[src/rtl/tow_match_if.sv]
// Signal bundle between the synchronized button/score side and the
// tug-of-war match controller.
//
// Signalling: there is no valid/ready handshake on this bundle. Buttons are
// levels sampled every clock, scores are levels read by the controller, and
// the win increments are single-cycle pulses that the counters take
// unconditionally on the edge that ends the pulse cycle.
interface tow_match_if;
  logic       p1_btn;
  logic       p2_btn;
  logic [2:0] p1_score;
  logic [2:0] p2_score;
  logic [8:0] leds;
  logic       p1_win_inc;
  logic       p2_win_inc;
  logic       match_over;
  logic [1:0] winner;
  logic [1:0] state_dbg;

  // Environment side: drives buttons and score readback, observes outputs.
  modport master (
    output p1_btn, p2_btn, p1_score, p2_score,
    input  leds, p1_win_inc, p2_win_inc, match_over, winner, state_dbg
  );

  // Controller side.
  modport slave (
    input  p1_btn, p2_btn, p1_score, p2_score,
    output leds, p1_win_inc, p2_win_inc, match_over, winner, state_dbg
  );
endinterface

[src/rtl/tow_match_ctrl.sv]
// Tug-of-war match controller: moves a one-hot light with button presses,
// detects round wins, pulses the per-player win counters and ends the match
// once a player's pre-increment score shows the winning round.
module tow_match_ctrl #(
  parameter int WIN_SCORE   = 7,
  parameter int HOLD_CYCLES = 4
) (
  input  logic        clk,
  input  logic        reset,
  tow_match_if.slave  bus
);

  typedef enum logic [1:0] {
    PLAY       = 2'd0,
    ROUND_END  = 2'd1,
    MATCH_OVER = 2'd2
  } state_e;

  localparam int             HW         = (HOLD_CYCLES > 1) ? $clog2(HOLD_CYCLES) : 1;
  localparam logic [HW-1:0]  HOLD_LAST  = HW'(HOLD_CYCLES - 1);
  // Counters update one cycle after the pulse, so compare the old value.
  localparam logic [2:0]     SCORE_LAST = 3'(WIN_SCORE - 1);
  localparam logic [3:0]     POS_MID    = 4'd4;
  localparam logic [3:0]     POS_TOP    = 4'd8;

  state_e        state_q, state_d;
  logic [3:0]    pos_q, pos_d;
  logic [HW-1:0] hold_q, hold_d;
  logic          p1_q, p2_q;
  logic [8:0]    leds_q, leds_d;
  logic          p1_inc_q, p1_inc_d;
  logic          p2_inc_q, p2_inc_d;
  logic          match_over_q, match_over_d;
  logic [1:0]    winner_q, winner_d;

  logic press1, press2;

  // A press is a rising edge against last cycle's level; the level register
  // runs in every state so a button held across a state change is not a press.
  assign press1 = bus.p1_btn & ~p1_q;
  assign press2 = bus.p2_btn & ~p2_q;

  // Next-state, light position, hold count and registered output values.
  always_comb begin
    state_d      = state_q;
    pos_d        = pos_q;
    hold_d       = hold_q;
    p1_inc_d     = 1'b0;
    p2_inc_d     = 1'b0;
    match_over_d = match_over_q;
    winner_d     = winner_q;
    leds_d       = leds_q;

    case (state_q)
      PLAY: begin
        if (press1 && !press2) begin
          if (pos_q == POS_TOP) begin
            p1_inc_d = 1'b1;
            hold_d   = '0;
            if (bus.p1_score == SCORE_LAST) begin
              state_d      = MATCH_OVER;
              match_over_d = 1'b1;
              winner_d     = 2'b01;
            end else begin
              state_d = ROUND_END;
            end
          end else begin
            pos_d = pos_q + 4'd1;
          end
        end else if (press2 && !press1) begin
          if (pos_q == 4'd0) begin
            p2_inc_d = 1'b1;
            hold_d   = '0;
            if (bus.p2_score == SCORE_LAST) begin
              state_d      = MATCH_OVER;
              match_over_d = 1'b1;
              winner_d     = 2'b10;
            end else begin
              state_d = ROUND_END;
            end
          end else begin
            pos_d = pos_q - 4'd1;
          end
        end
      end
      ROUND_END: begin
        if (hold_q == HOLD_LAST) begin
          state_d = PLAY;
          pos_d   = POS_MID;
          hold_d  = '0;
        end else begin
          hold_d = hold_q + 1'b1;
        end
      end
      MATCH_OVER: begin
        // Terminal until reset.
      end
      default: begin
        state_d = PLAY;
        pos_d   = POS_MID;
        hold_d  = '0;
      end
    endcase

    // The light reflects the state being entered, so it changes on the same
    // edge that samples the press.
    case (state_d)
      PLAY:       leds_d = 9'd1 << pos_d;
      ROUND_END:  leds_d = '0;
      MATCH_OVER: leds_d = (winner_d == 2'b01) ? 9'h100 : 9'h001;
      default:    leds_d = '0;
    endcase
  end

  // State and output registers with synchronous active-high reset.
  always_ff @(posedge clk) begin
    if (reset) begin
      state_q      <= PLAY;
      pos_q        <= POS_MID;
      hold_q       <= '0;
      p1_q         <= 1'b0;
      p2_q         <= 1'b0;
      leds_q       <= 9'b000010000;
      p1_inc_q     <= 1'b0;
      p2_inc_q     <= 1'b0;
      match_over_q <= 1'b0;
      winner_q     <= 2'b00;
    end else begin
      state_q      <= state_d;
      pos_q        <= pos_d;
      hold_q       <= hold_d;
      p1_q         <= bus.p1_btn;
      p2_q         <= bus.p2_btn;
      leds_q       <= leds_d;
      p1_inc_q     <= p1_inc_d;
      p2_inc_q     <= p2_inc_d;
      match_over_q <= match_over_d;
      winner_q     <= winner_d;
    end
  end

  assign bus.leds       = leds_q;
  assign bus.p1_win_inc = p1_inc_q;
  assign bus.p2_win_inc = p2_inc_q;
  assign bus.match_over = match_over_q;
  assign bus.winner     = winner_q;
  assign bus.state_dbg  = state_q;

endmodule

[src/flat_wrapper.sv]
// flat-port wrapper written by rule: the top's interface ports become plain ports
module tow_match_ctrl_flat 
#(
  parameter int WIN_SCORE   = 7,
  parameter int HOLD_CYCLES = 4
)
  (clk, reset, bus_p1_btn, bus_p2_btn, bus_p1_score, bus_p2_score, bus_leds, bus_p1_win_inc, bus_p2_win_inc, bus_match_over, bus_winner, bus_state_dbg);
  tow_match_if bus_i ();
  input  logic clk;
  input  logic reset;
  input wire logic [$bits(bus_i.p1_btn)-1:0] bus_p1_btn;
  input wire logic [$bits(bus_i.p2_btn)-1:0] bus_p2_btn;
  input wire logic [$bits(bus_i.p1_score)-1:0] bus_p1_score;
  input wire logic [$bits(bus_i.p2_score)-1:0] bus_p2_score;
  output wire logic [$bits(bus_i.leds)-1:0] bus_leds;
  output wire logic [$bits(bus_i.p1_win_inc)-1:0] bus_p1_win_inc;
  output wire logic [$bits(bus_i.p2_win_inc)-1:0] bus_p2_win_inc;
  output wire logic [$bits(bus_i.match_over)-1:0] bus_match_over;
  output wire logic [$bits(bus_i.winner)-1:0] bus_winner;
  output wire logic [$bits(bus_i.state_dbg)-1:0] bus_state_dbg;
  assign bus_i.p1_btn = bus_p1_btn;
  assign bus_i.p2_btn = bus_p2_btn;
  assign bus_i.p1_score = bus_p1_score;
  assign bus_i.p2_score = bus_p2_score;
  assign bus_leds = bus_i.leds;
  assign bus_p1_win_inc = bus_i.p1_win_inc;
  assign bus_p2_win_inc = bus_i.p2_win_inc;
  assign bus_match_over = bus_i.match_over;
  assign bus_winner = bus_i.winner;
  assign bus_state_dbg = bus_i.state_dbg;
  tow_match_ctrl #(.WIN_SCORE(WIN_SCORE), .HOLD_CYCLES(HOLD_CYCLES)) u_core (.clk(clk), .reset(reset), .bus(bus_i));
endmodule
[config.mk]
export PLATFORM = ihp-sg13g2
export DESIGN_NAME = tow_match_ctrl_flat
export DESIGN_NICKNAME = d
export VERILOG_FILES = /design/src/rtl/tow_match_if.sv /design/src/rtl/tow_match_ctrl.sv /design/src/flat_wrapper.sv
export SDC_FILE = /design/constraint.sdc
export NUM_CORES = 1
export LEC_CHECK = 0
export BUFFER_PORTS_ARGS = -buffer_cell sg13g2_buf_2
export CORE_MARGIN = 22
export CORE_UTILIZATION = 57
export CTS_BUF_LIST = sg13g2_buf_8
export CTS_CLUSTER_SIZE = 5
export DETAILED_ROUTE_END_ITERATION = 10
export PLACE_DENSITY = 0.83
export SLEW_MARGIN = 20
export SYNTH_ARGS = -nofsm -noshare
export SYNTH_HDL_FRONTEND = slang
export SYNTH_SLANG_ARGS = --single-unit
[constraint.sdc]
create_clock -name clk -period 1.31 [get_ports clk]
set_input_delay 0.0655 -clock clk [delete_from_list [all_inputs] [get_ports clk]]
set_output_delay 0.0655 -clock clk [all_outputs]
set_load 0.01 [all_outputs]
==> results of run 1 <==
[layout make-up]
cell class / instances / area, um2 / area share (%)
Sequential cell: 24 / 1180 / 36.9
Clock buffer: 5 / 118 / 3.68
Multi-Input combinational cell: 114 / 1230 / 38.4
Inverter: 4 / 21.8 / 0.680
Timing Repair Buffer: 55 / 477 / 14.9
Tie cell: 24 / 174 / 5.44
[synth_stat cells (3+ instances only)]
| cell type | number |
|---|---|
| nor3_1 | 9 |
| nand3_1 | 7 |
| or3_1 | 3 |
| o21ai_1 | 3 |
| dfrbpq_1 | 24 |
| a21oi_1 | 13 |
| nand3b_1 | 4 |
| and2_1 | 5 |
| a221oi_1 | 3 |
| nor2b_1 | 5 |
| nand4_1 | 3 |
| nor4_1 | 4 |
| buf_8 | 3 |
| inv_1 | 4 |
| nor2_1 | 17 |
| nand2b_1 | 9 |
| nand2_1 | 10 |
[power groups by stage]
stage | Sequential (mW) | Combinational (mW) | Clock [mW]
floorplan | 1.06 | 0.144 | 0
finish | 1.06 | 0.256 | 0.446
global route | 1.06 | 0.279 | 0.478
CTS | 1.05 | 0.194 | 0.454
global placement | 1.06 | 0.186 | 0
detailed placement | 1.06 | 0.193 | 0
[worst max-delay path by stage]
| stage | start | to | slack (ns) | cells after the start |
|---|---|---|---|---|
| 2_1_floorplan | u_core.pos_q[0] | u_core.bus.leds[1] | 0.11 | 7 |
| 3_3_place_gp | u_core.pos_q[1] | u_core.bus.leds[1] | 0.06 | 6 |
| 3_5_place_dp | u_core.bus.state_dbg[0] | u_core.bus.leds[1] | -0.06 | 6 |
| 4_1_cts | u_core.p2_q | u_core.bus.leds[2] | 0.002 | 8 |
| 5_1_grt | u_core.p2_q | u_core.bus.leds[8] | -0.08 | 7 |
| 6_report | u_core.p2_q | u_core.bus.leds[8] | -0.01 | 7 |
[layer usage]
| layer | share of wire (%) | global-route usage [%] | vias up |
|---|---|---|---|
| Metal5 | 0 | 0 | - |
| Metal4 | 9.6 | 0.161 | 0 |
| Metal3 | 38 | 7.44 | 108 |
| Metal2 | 52 | 16.0 | 581 |
| Metal1 | - | - | 678 |
[per-stage QoR]
| stage | total power [mW] | util, % | cell area (um2) | hold slack, ns |
|---|---|---|---|---|
| after floorplan | 1.21 | - | 2610 | 0.156 |
| after global placement | 1.25 | 66.7 | 2800 | 0.240 |
| after detailed placement | 1.25 | 66.7 | 2800 | 0.245 |
| after CTS | 1.70 | 69.6 | 2920 | 0.0905 |
| after global routing | 1.82 | 76.3 | 3200 | 0.0945 |
| final | 1.76 | 76.3 | 3200 | 0.0956 |
[state kept, by name (all words and copies together), names as in the netlist]
name and count:
u_core.p1_q 1, u_core.bus.leds 9, u_core.bus.p1_win_inc 1, u_core.bus.winner 2, u_core.bus.p2_win_inc 1, u_core.hold_q 2
u_core.bus.state_dbg 2, u_core.p2_q 1, u_core.bus.match_over 1, u_core.pos_q 4
[kinds of logic (layout without fill, tap and decap cells)]
logic type	after synthesis	count (layout)	synth area share, %
XOR/XNOR	3	3	1.78
other	1	24	0.297
AO/OA/AOI/OAI	23	23	9.66
buffers and inverters	11	64	5.35
flip-flops	24	24	48.2
AND/OR/NAND/NOR	88	88	34.7
[worst register-to-register path, delay by kind of cell (launching register included)]
kind / cells / stage delay [ns]
AO/OA/AOI/OAI: 2 / 0.23
buffers and inverters: 1 / 0.09
flip-flops: 1 / 0.18
AND/OR/NAND/NOR: 4 / 0.69
[what timing repair did]
item                                    4_1_cts  5_1_grt
endpoints found under the setup margin        7       10
pin swaps                                     0       18
gates resized for setup                       2       27
setup buffers                                 0       20
hold buffers                                  0        0
==> results.md, run 1 <==
- First-pass GRT wire length: 7330 um
- Die span in y: 109 um
- Mapped Avg Cell Area: 16.3 um2
- Clock power share: 25.4%
- Final Hold Fails: 0
- Tmin final: 1.32 ns
- Hold path endpoint: u_core.p1_q
- Pleak: 82.9 nW
- Cell Count, Final, Fillers Out: 226
- Failing checks: setup timing
- Critical path capture point type: register
- Residual DRC: 0
- Tcrit/Tclk final: 101%
- Ys flop type: dfrbpq_1
- Reg2Reg Setup Slack: -0.01 ns
- Final TNS setup: -0.0237 ns
- Filler Cell Count: 187
- Wire length per cell after detailed routing: 22.6 um
- Outcome: finished with violations
- Number of max-cap violations: 0
- IO buf count: 25
- Worst hold path class: in2reg
- Clock transition at the registers of the reported paths: 0.03 ns
- Crit-path slowest cell: or4_2
- Library cells used by synthesis: 32
- Share of cells above drive strength 1: 30.1%
- Tap Count: 0
- Commonest non-fill, non-tap cell in the layout: buf_2
- Worst reg2reg path depth: 7
- Worst Path Buf+Inv: 1
- DRT Metal2 WL: 2650 um
- Final setup viols: 3
- WL final: 5100 um
- Max-fanout violation count: 0
- Synth Warn #: 1
- Clk Latency, worst-skew pair: 0.14 ns
- Delay-heaviest family, CP: simple AND/OR/NAND/NOR gates
- Maximum vdd drop: 6.77 mV
- PnR worst setup slack: -0.0133 ns
- Remaining antenna violation count: 0
- P_int: 1.44 mW
- Gr ovfl total: 0
- Net Sw Power: 323 uW
- RSZ-0062 raised after global routing: yes
- FMAX: 0.756 GHz
- Slew headroom: 90.3%
- Worst EP arrival: 1.33 ns
- Global Route Usage Sum: 5.61%
- Routed wl Metal3: 1960 um
- Die X: 109 um
- Depth of the CTS H-tree: 2
- Comb power frac: 14.6%
- Top-area cell type share of the netlist area: 48.2%
- Max incr delay on CP: 0.26 ns
- Antenna violations before repair: 0
- Final slew viol count: 0
- Post-Route Skew: 0.00169 ns
- Switch share: 18.3%
- Total Die Area: 12000 um2
- Min-Delay Startpoint: bus_p1_btn
- Worst-path cell chain: nand2b_2 > or4_2 > a221oi_1 > or3_1 > buf_1 > nand3_1 > a21oi_1
- Synthesized instance count: 150
- Hold Path Depth: 2
- Post-synthesis sequential area ratio: 48.2%
- DR vias/cell: 6.05
- TritonCTS clock tree: done
- # rows: 17
- FF+latch count, synth: 24
- Placed Cells incl. Taps: 201
- Synth area leader: dfrbpq_1
- Via count: 1367
- Pwr dens: 550 nW/um2
- R2r startpoint: u_core.p2_q
- Initial Utilization: 58.2%
- Worst slack at placement: -0.0582 ns
- Worst slew pin tran: 0.244 ns
- Worst Path Max Fanout: 7
- Post-synthesis cell area: 2440 um2
- Largest net degree at the start of global routing: 9
- Metal4 Wirelength: 492 um
- Drt initial violations: 156
- Vias in the first global route: 1191
- Sequential share of power: 60.1%
- Worst R2R End: u_core.bus.leds[8]
- Core area: 4190 um2
- Clock Tree Buf Depth: 2
- NumNets Final: 238
- Antenna Cells: 0
- Critical Path RT: 1.32 ns
- Clk sinks: 24
- GPL Wtd Cong: 0.501
- Layout Area Growth over Synthesis: 31.2%
- Most frequent cells in the layout: buf_2 (30), tiehi (24), buf_1 (23), dfrbpq_1 (20), nor2_1 (12)
- Clock root cell: buf_8
- Synth area leaders: dfrbpq_1 (48%), nor2_1 (5.1%), a21oi_1 (4.8%)
- Critical path type: reg2reg
- CP startpoint kind: register
- DP Wirelength: 3610 um
- Inserted Clock Buffers: 5
- Io pins: 26
- First-pass detailed-route iteration total: 4
No activity file was read; power rests on OpenSTA's default activity.
==> run 2, diff against run 1 <==
clock period = 1.3 ns   (was 1.31 ns; I/O delays follow)
==> run 2 against run 1 <==
  * The flow now finishes without violations
  * Combinational power fell by 13%
  * Clock-buffer cell count did not move
  * Routed wire length fell by 5.2%
  * First-iteration DRC count fell by 35%
  * Cell count fell by 3.5%
  * Fmax rose by 3.2%
  * Register-to-register slack improved by 0.03 ns
  * Largest cell class is now registers
  * Largest power group unchanged
==> results.md, run 2 (synthesized netlist as in run 1, its figures left out) <==
- Outcome: completed
- Comb power frac: 12.8% (-1.8 points)
- Largest net degree at the start of global routing: 9 (unchanged)
- Layout Area Growth over Synthesis: 25.4%
- Clock power share: 26.2% (+0.8 points)
- Crit-path slowest cell: dfrbpq_1
- Depth of the CTS H-tree: 2 (unchanged)
- Maximum vdd drop: 3.56 mV (-47%)
- Layout Utilization: 73.0% (-3.4 points)
- WL final: 4830 um (-5.2%)
- Cell Count, Final, Fillers Out: 218 (-3.5%)
- Final slew viol count: 0 (unchanged)
- Clk sinks: 24 (unchanged)
- Io pins: 26 (unchanged)
- Critical path launch point: u_core.pos_q[1]
- R2r startpoint: u_core.pos_q[1]
- Net Sw Power: 312 uW (-3.4%)
- Critical path capture point type: register
- Gr ovfl total: 0 (unchanged)
- Switch share: 17.9% (-0.41 points)
- Residual DRC: 0 (unchanged)
- Total Die Area: 12000 um2 (unchanged)
- Initial Utilization: 58.2% (unchanged)
- Global Route Usage Sum: 5.55% (-0.060 points)
- CP startpoint kind: register
- Via count: 1301 (-4.8%)
- Pleak: 86.5 nW (+4.3%)
- First-pass GRT wire length: 7390 um (+0.89%)
- Worst reg2reg path depth: 8 (+1)
- P_int: 1.43 mW (-0.67%)
- Antenna violations before repair: 0 (unchanged)
- Worst Path Buf+Inv: 2 (+1)
- Worst slack at placement: -0.0375 ns (+0.0206 ns)
- Final Hold Fails: 0 (unchanged)
- Tcrit/Tclk final: 98.6% (-2.4 points)
- Clk Latency, worst-skew pair: 0.14 ns (about the same)
- Worst-path cell chain: or3_1 > buf_1 > nor2_1 > o21ai_1 > and4_1 > nand3b_1 > buf_1 > nor2_1
- TritonCTS clock tree: done
- IO buf count: 25 (unchanged)
- Commonest non-fill, non-tap cell in the layout: buf_2
- Vias in the first global route: 1179 (-1.0%)
- Worst Path Max Fanout: 6 (-1)
- Clock root cell: buf_8
- Number of max-cap violations: 0 (unchanged)
- Critical Path RT: 1.31 ns (about the same)
- Power Total: 1.74 mW (-1.2%)
- Critical path depth: 8 (+1)
- Die X: 109 um (unchanged)
- Pwr dens: 568 nW/um2 (+3.4%)
- Reg2Reg Setup Slack: 0.02 ns (+0.03 ns)
- Wire length per cell after detailed routing: 22.2 um (-1.7%)
- Placed Cells incl. Taps: 201 (unchanged)
- Crit path capture: u_core.bus.leds[3]
- Worst hold path class: in2reg
- Worst slew pin tran: 0.257 ns (+0.0139 ns)
- GPL Wtd Cong: 0.502 (+0.22%)
- Worst R2R End: u_core.bus.leds[3]
- First-pass detailed-route iteration total: 4 (unchanged)
- Most frequent cells in the layout: buf_2 (27), tiehi (24), dfrbpq_1 (23), buf_1 (19), nor2_1 (17)
- NumNets Final: 230 (-3.4%)
- Filler Cell Count: 198 (+5.9%)
- Core area: 4190 um2 (unchanged)
- Share of cells above drive strength 1: 23.9% (-6.2 points)
- Final setup viols: 0 (-3)
- Max reg flops: 9 (unchanged)
- # rows: 17 (unchanged)
- Delay-heaviest family, CP: simple AND/OR/NAND/NOR gates
- Critical path type: reg2reg
- DP Wirelength: 3670 um (+1.7%)
- Die span in y: 109 um (unchanged)
- Post-Route Skew: 0.00288 ns (+0.00119 ns)
- Drt initial violations: 101 (-35%)
- Sequential share of power: 61.0% (+0.9 points)
- Max-fanout violation count: 0 (unchanged)
- Clock Tree Buf Depth: 2 (unchanged)
- Worst EP arrival: 1.29 ns (-0.04 ns)
- FMAX: 0.780 GHz (+3.2%)
- Clock transition at the registers of the reported paths: 0.03 ns (about the same)
- Max incr delay on CP: 0.24 ns (-0.02 ns)
- Tmin final: 1.28 ns (-0.0413 ns)
- Antenna Cells: 0 (unchanged)
- Inserted Clock Buffers: 5 (unchanged)
- RSZ-0062 raised after global routing: yes
- DR vias/cell: 5.97 (-1.3%)
- Tap Count: 0 (unchanged)
- Slew headroom: 89.7% (-0.55 points)
- Remaining antenna violation count: 0 (unchanged)
- PnR worst setup slack: 0.0180 ns (+0.0313 ns)
- Hold Slack: 0.0968 ns (+0.00124 ns)
run 2: power by group through the flow:
stage	logic, mW	registers [mW]	clock network [mW]
finish	0.223	1.06	0.455
global route	0.247	1.06	0.492
CTS	0.199	1.06	0.467
detailed placement	0.196	1.07	0
global placement	0.191	1.07	0
floorplan	0.145	1.07	0
run 2: worst min-delay path by stage:
| stage | from | end | slack [ns] | depth (start not counted) |
|---|---|---|---|---|
| global route | bus_p2_btn | u_core.p2_q | 0.1 | 2 |
| CTS | bus_p2_btn | u_core.p2_q | 0.09 | 2 |
| global placement | bus_p2_btn | u_core.p2_q | 0.24 | 2 |
| floorplan | bus_p1_btn | u_core.p1_q | 0.16 | 1 |
| finish | bus_p2_btn | u_core.p2_q | 0.1 | 2 |
| detailed placement | bus_p2_btn | u_core.p2_q | 0.24 | 2 |
run 2: per-layer routing:
metal	track usage, %	up-vias	routed length, um
Metal1	-	661	-
Metal2	15.1	556	2600
Metal3	7.67	82	1790
Metal4	0.442	2	423
Metal5	0	-	16
run 2: layout make-up:
type	instances	area (um2)	area share [%]
repair buffers	47	397	13.0
clock buffers	5	118	3.85
multi-input cells	114	1170	38.2
flip-flops and latches	24	1180	38.5
inverters	4	23.6	0.771
tie cells	24	174	5.69
run 2: through the flow:
step | TNS, ns | area (um2)
finish | 0 | 3060
global route | -0.232 | 3060
CTS | 0 | 2940
detailed placement | -0.114 | 2800
global placement | 0 | 2800
floorplan | 0 | 2610
run 2: what timing repair did:
| item | CTS | global route |
|---|---|---|
| setup endpoints to repair | 5 | 9 |
| pin swaps | 3 | 6 |
| hold buffers | 0 | 0 |
| gates resized for setup | 2 | 13 |
| setup buffers | 2 | 10 |
==> run 3, diff against run 2 <==
ABC_AREA = 1   (was default)
==> run 3 against run 2 <==
  * Core utilization rose by 5.2 points
  * Non-clock buffer count fell by 7
  * Largest cell class unchanged
  * Highest routed layer is now Metal4
  * Critical path depth rose by 2
  * Die area fell by 2.9%
  * Worst hold slack got worse by 0.014 ns
  * First-iteration DRC count rose by 40%
  * Clock skew fell by 0.00092 ns
  * Via count fell by 5.8%
  * Power rose by 2.5%
  * Sequential cell count did not move
  * Fmax rose by 2.5%
==> results.md, run 3 <==
- Outcome: completed
- Most frequent cells in the layout: nand2_1 (31), buf_2 (26), tiehi (24), inv_1 (22), dfrbpq_1 (22)
- Post-synthesis sequential area ratio: 50.6% (+2.4 points)
- Final Hold Fails: 0 (unchanged)
- Most numerous cell on the critical path: nand2_1
- Critical path depth: 10 (+2)
- Commonest non-fill, non-tap cell in the layout: nand2_1
- Comb power frac: 14.6% (+1.8 points)
- Clock transition at the registers of the reported paths: 0.03 ns (about the same)
- GPL Wtd Cong: 0.491 (-2.2%)
- First-pass GRT wire length: 7080 um (-4.3%)
- Max incr delay on CP: 0.20 ns (-0.04 ns)
- Routed wl Metal3: 1730 um (-3.5%)
- Metal4 Wirelength: 231 um (-45%)
- RSZ-0062 raised after global routing: yes
- Final slew viol count: 0 (unchanged)
- P_int: 1.44 mW (+0.70%)
- Worst slew pin tran: 0.179 ns (-0.0781 ns)
- Wire length per cell after detailed routing: 19.1 um (-14%)
- Crit-path slowest cell: dfrbpq_2
- Final setup viols: 0 (unchanged)
- Vias in the first global route: 1181 (+0.17%)
- Critical path launch point: u_core.pos_q[0]
- Synthesized instance count: 168 (+12%)
- DR vias/cell: 5.21 (-13%)
- DRT Metal2 WL: 2540 um (-2.5%)
- FMAX: 0.799 GHz (+2.5%)
- Power Total: 1.78 mW (+2.5%)
- Synth area leader: dfrbpq_1
- Layout Area Growth over Synthesis: 29.0%
- Drt initial violations: 141 (+40%)
- Clk Latency, worst-skew pair: 0.14 ns (about the same)
- Worst slack at placement: 0.0280 ns (+0.0655 ns)
- Worst R2R End: u_core.bus.leds[8]
- Worst reg2reg path depth: 10 (+2)
- Die X: 108 um (-1.5%)
- Pwr dens: 595 nW/um2 (+4.7%)
- Tap Count: 0 (unchanged)
- Critical path capture point type: register
- Hold Path Depth: 2 (unchanged)
- Critical Path RT: 1.32 ns (about the same)
- Final TNS setup: 0 ns (unchanged)
- DP Wirelength: 3450 um (-6.2%)
- Post-Route Skew: 0.00197 ns (-0.000918 ns)
- Critical path type: reg2reg
- Worst Path Max Fanout: 4 (-2)
- Area of the multi-input gates: 1030 um2 (-12%)
- NumNets Final: 247 (+7.4%)
- Worst EP arrival: 1.27 ns (-0.02 ns)
- Max-fanout violation count: 0 (unchanged)
- Io pins: 26 (unchanged)
- R2r startpoint: u_core.pos_q[0]
- Dominant cell by count in the synthesized netlist: nand2_1
- Top-area cell type share of the netlist area: 50.6% (+2.4 points)
- Global Route Usage Sum: 5.81% (+0.27 points)
- Layout Utilization: 78.2% (+5.2 points)
- # rows: 16 (-1)
- Total Die Area: 11600 um2 (-2.9%)
- Net Sw Power: 345 uW (+11%)
- IO buf count: 25 (unchanged)
- Register area: 1180 um2 (+0.15%)
- Core area: 3830 um2 (-8.7%)
- Synth Warn #: 1 (unchanged)
- Number of max-cap violations: 0 (unchanged)
- TritonCTS clock tree: done
- First-pass detailed-route iteration total: 4 (unchanged)
- Min-Delay Startpoint: reset
- Crit path capture: u_core.bus.leds[8]
- Switch share: 19.3% (+1.4 points)
- Maximum vdd drop: 6.85 mV (+93%)
- CP startpoint kind: register
- Antenna Cells: 0 (unchanged)
- Max reg flops: 9 (unchanged)
- Cell Count, Final, Fillers Out: 235 (+7.8%)
- Worst-path cell chain: nor2_2 > nand3_1 > nor2_1 > nand2_1 > nand3_1 > buf_1 > buf_1 > nand2_1 > nand2_1 > a21oi_1
- Synth cell count leaders: nand2_1 (36), nor2_1 (26), dfrbpq_1 (24), inv_1 (24), a21oi_1 (9)
- Clock root cell: buf_8
- Ys flop type: dfrbpq_1
- Die span in y: 108 um (-1.5%)
- Inserted Clock Buffers: 5 (unchanged)
- WL final: 4500 um (-7.0%)
- Post-synthesis cell area: 2320 um2 (-4.8%)
- Tmin final: 1.25 ns (-0.0307 ns)
- Pleak: 70.7 nW (-18%)
- Share of cells above drive strength 1: 26.8% (+3.0 points)
- Library cells used by synthesis: 20 (-38%)
- Mapped Avg Cell Area: 13.8 um2 (-15%)
- Clock power share: 25.4% (-0.8 points)
- Remaining antenna violation count: 0 (unchanged)
- Reg2Reg Setup Slack: 0.05 ns (+0.03 ns)
- Clock Tree Buf Depth: 2 (unchanged)
- Antenna violations before repair: 0 (unchanged)
- FF+latch count, synth: 24 (unchanged)
- Depth of the CTS H-tree: 2 (unchanged)
- Slew headroom: 92.8% (+3.1 points)
- Via count: 1225 (-5.8%)
- Worst Path Buf+Inv: 2 (unchanged)
- Tcrit/Tclk final: 96.3% (-2.4 points)
- Residual DRC: 0 (unchanged)
- Sequential share of power: 60.0% (-1.0 points)
- Placed Cells incl. Taps: 216 (+7.5%)
- Delay-heaviest family, CP: simple AND/OR/NAND/NOR gates
- Synth area leaders: dfrbpq_1 (51%), nand2_1 (11%), nor2_1 (8.1%)
- Worst hold path class: in2reg
- Initial Utilization: 60.6% (+2.4 points)
- PnR worst setup slack: 0.0487 ns (+0.0307 ns)
- Gr ovfl total: 0 (unchanged)
- Largest net degree at the start of global routing: 8 (-1)
- Filler Cell Count: 170 (-14%)
- Clk sinks: 24 (unchanged)
==> run 3: cell types whose count changed in the layout (fill, tap and decap cells not counted), moves of 6 or more <==
cell	previous run	this run
nand2_2	0	10
nand2b_1	9	3
nand2_1	10	31
nor2_2	0	12
inv_1	3	22
buf_1	19	13
==> run 3: worst min-delay path by stage <==
| stage | end | slack (ns) |
|---|---|---|
| 2_1_floorplan | u_core.p1_q | 0.14 |
| 3_3_place_gp | u_core.bus.match_over | 0.22 |
| 3_5_place_dp | u_core.bus.state_dbg[1] | 0.23 |
| 4_1_cts | u_core.bus.state_dbg[1] | 0.08 |
| 5_1_grt | u_core.bus.state_dbg[1] | 0.07 |
| 6_report | u_core.bus.state_dbg[1] | 0.08 |
==> run 3: cell families (layout without fill, tap and decap cells) <==
kind of cell	count (synthesis)	after routing	share of synthesized area (%)
AO/OA/AOI/OAI	17	17	6.87
buffers and inverters	26	70	6.41
flip-flops	24	24	50.6
other	1	24	0.313
AND/OR/NAND/NOR	100	100	35.8
==> run 3: power groups by stage <==
stage	Sequential [mW]	Combinational, mW	Clock, mW
detailed placement	1.08	0.211	0
global placement	1.07	0.205	0
CTS	1.07	0.212	0.463
finish	1.07	0.261	0.453
global route	1.07	0.292	0.499
floorplan	1.08	0.147	0
==> run 3: area by class of cell <==
class	count	area share, %
Inverter	25	4.85
Sequential cell	24	39.4
Clock buffer	5	3.94
Tie cell	24	5.81
Multi-Input combinational cell	117	34.5
Timing Repair Buffer	40	11.5
==> run 3: repair_timing <==
item | 4_1_cts | 5_1_grt
setup endpoints to repair | 0 | 10
setup buffers | 0 | 14
resized for setup | 0 | 17
hold buffers | 0 | 0
==> run 3: per-layer routing <==
metal	part of all wire, %	global-route usage, %
Metal2	56	16.0
Metal3	38	8.25
Metal4	5.1	0.0435
Metal5	0	0
==> run 3: worst reg2reg max path: cells and delay by family (launching register included) <==
family	cells	stage delay (ns)
AND/OR/NAND/NOR	7	0.73
AO/OA/AOI/OAI	1	0.04
buffers and inverters	2	0.17
flip-flops	1	0.20
==> run 3: stage by stage <==
step | hold WS [ns] | instance area [um2]
after floorplan | 0.141 | 2490
after global placement | 0.222 | 2720
after detailed placement | 0.228 | 2720
after CTS | 0.0763 | 2830
after global routing | 0.0719 | 3000
final | 0.0824 | 3000
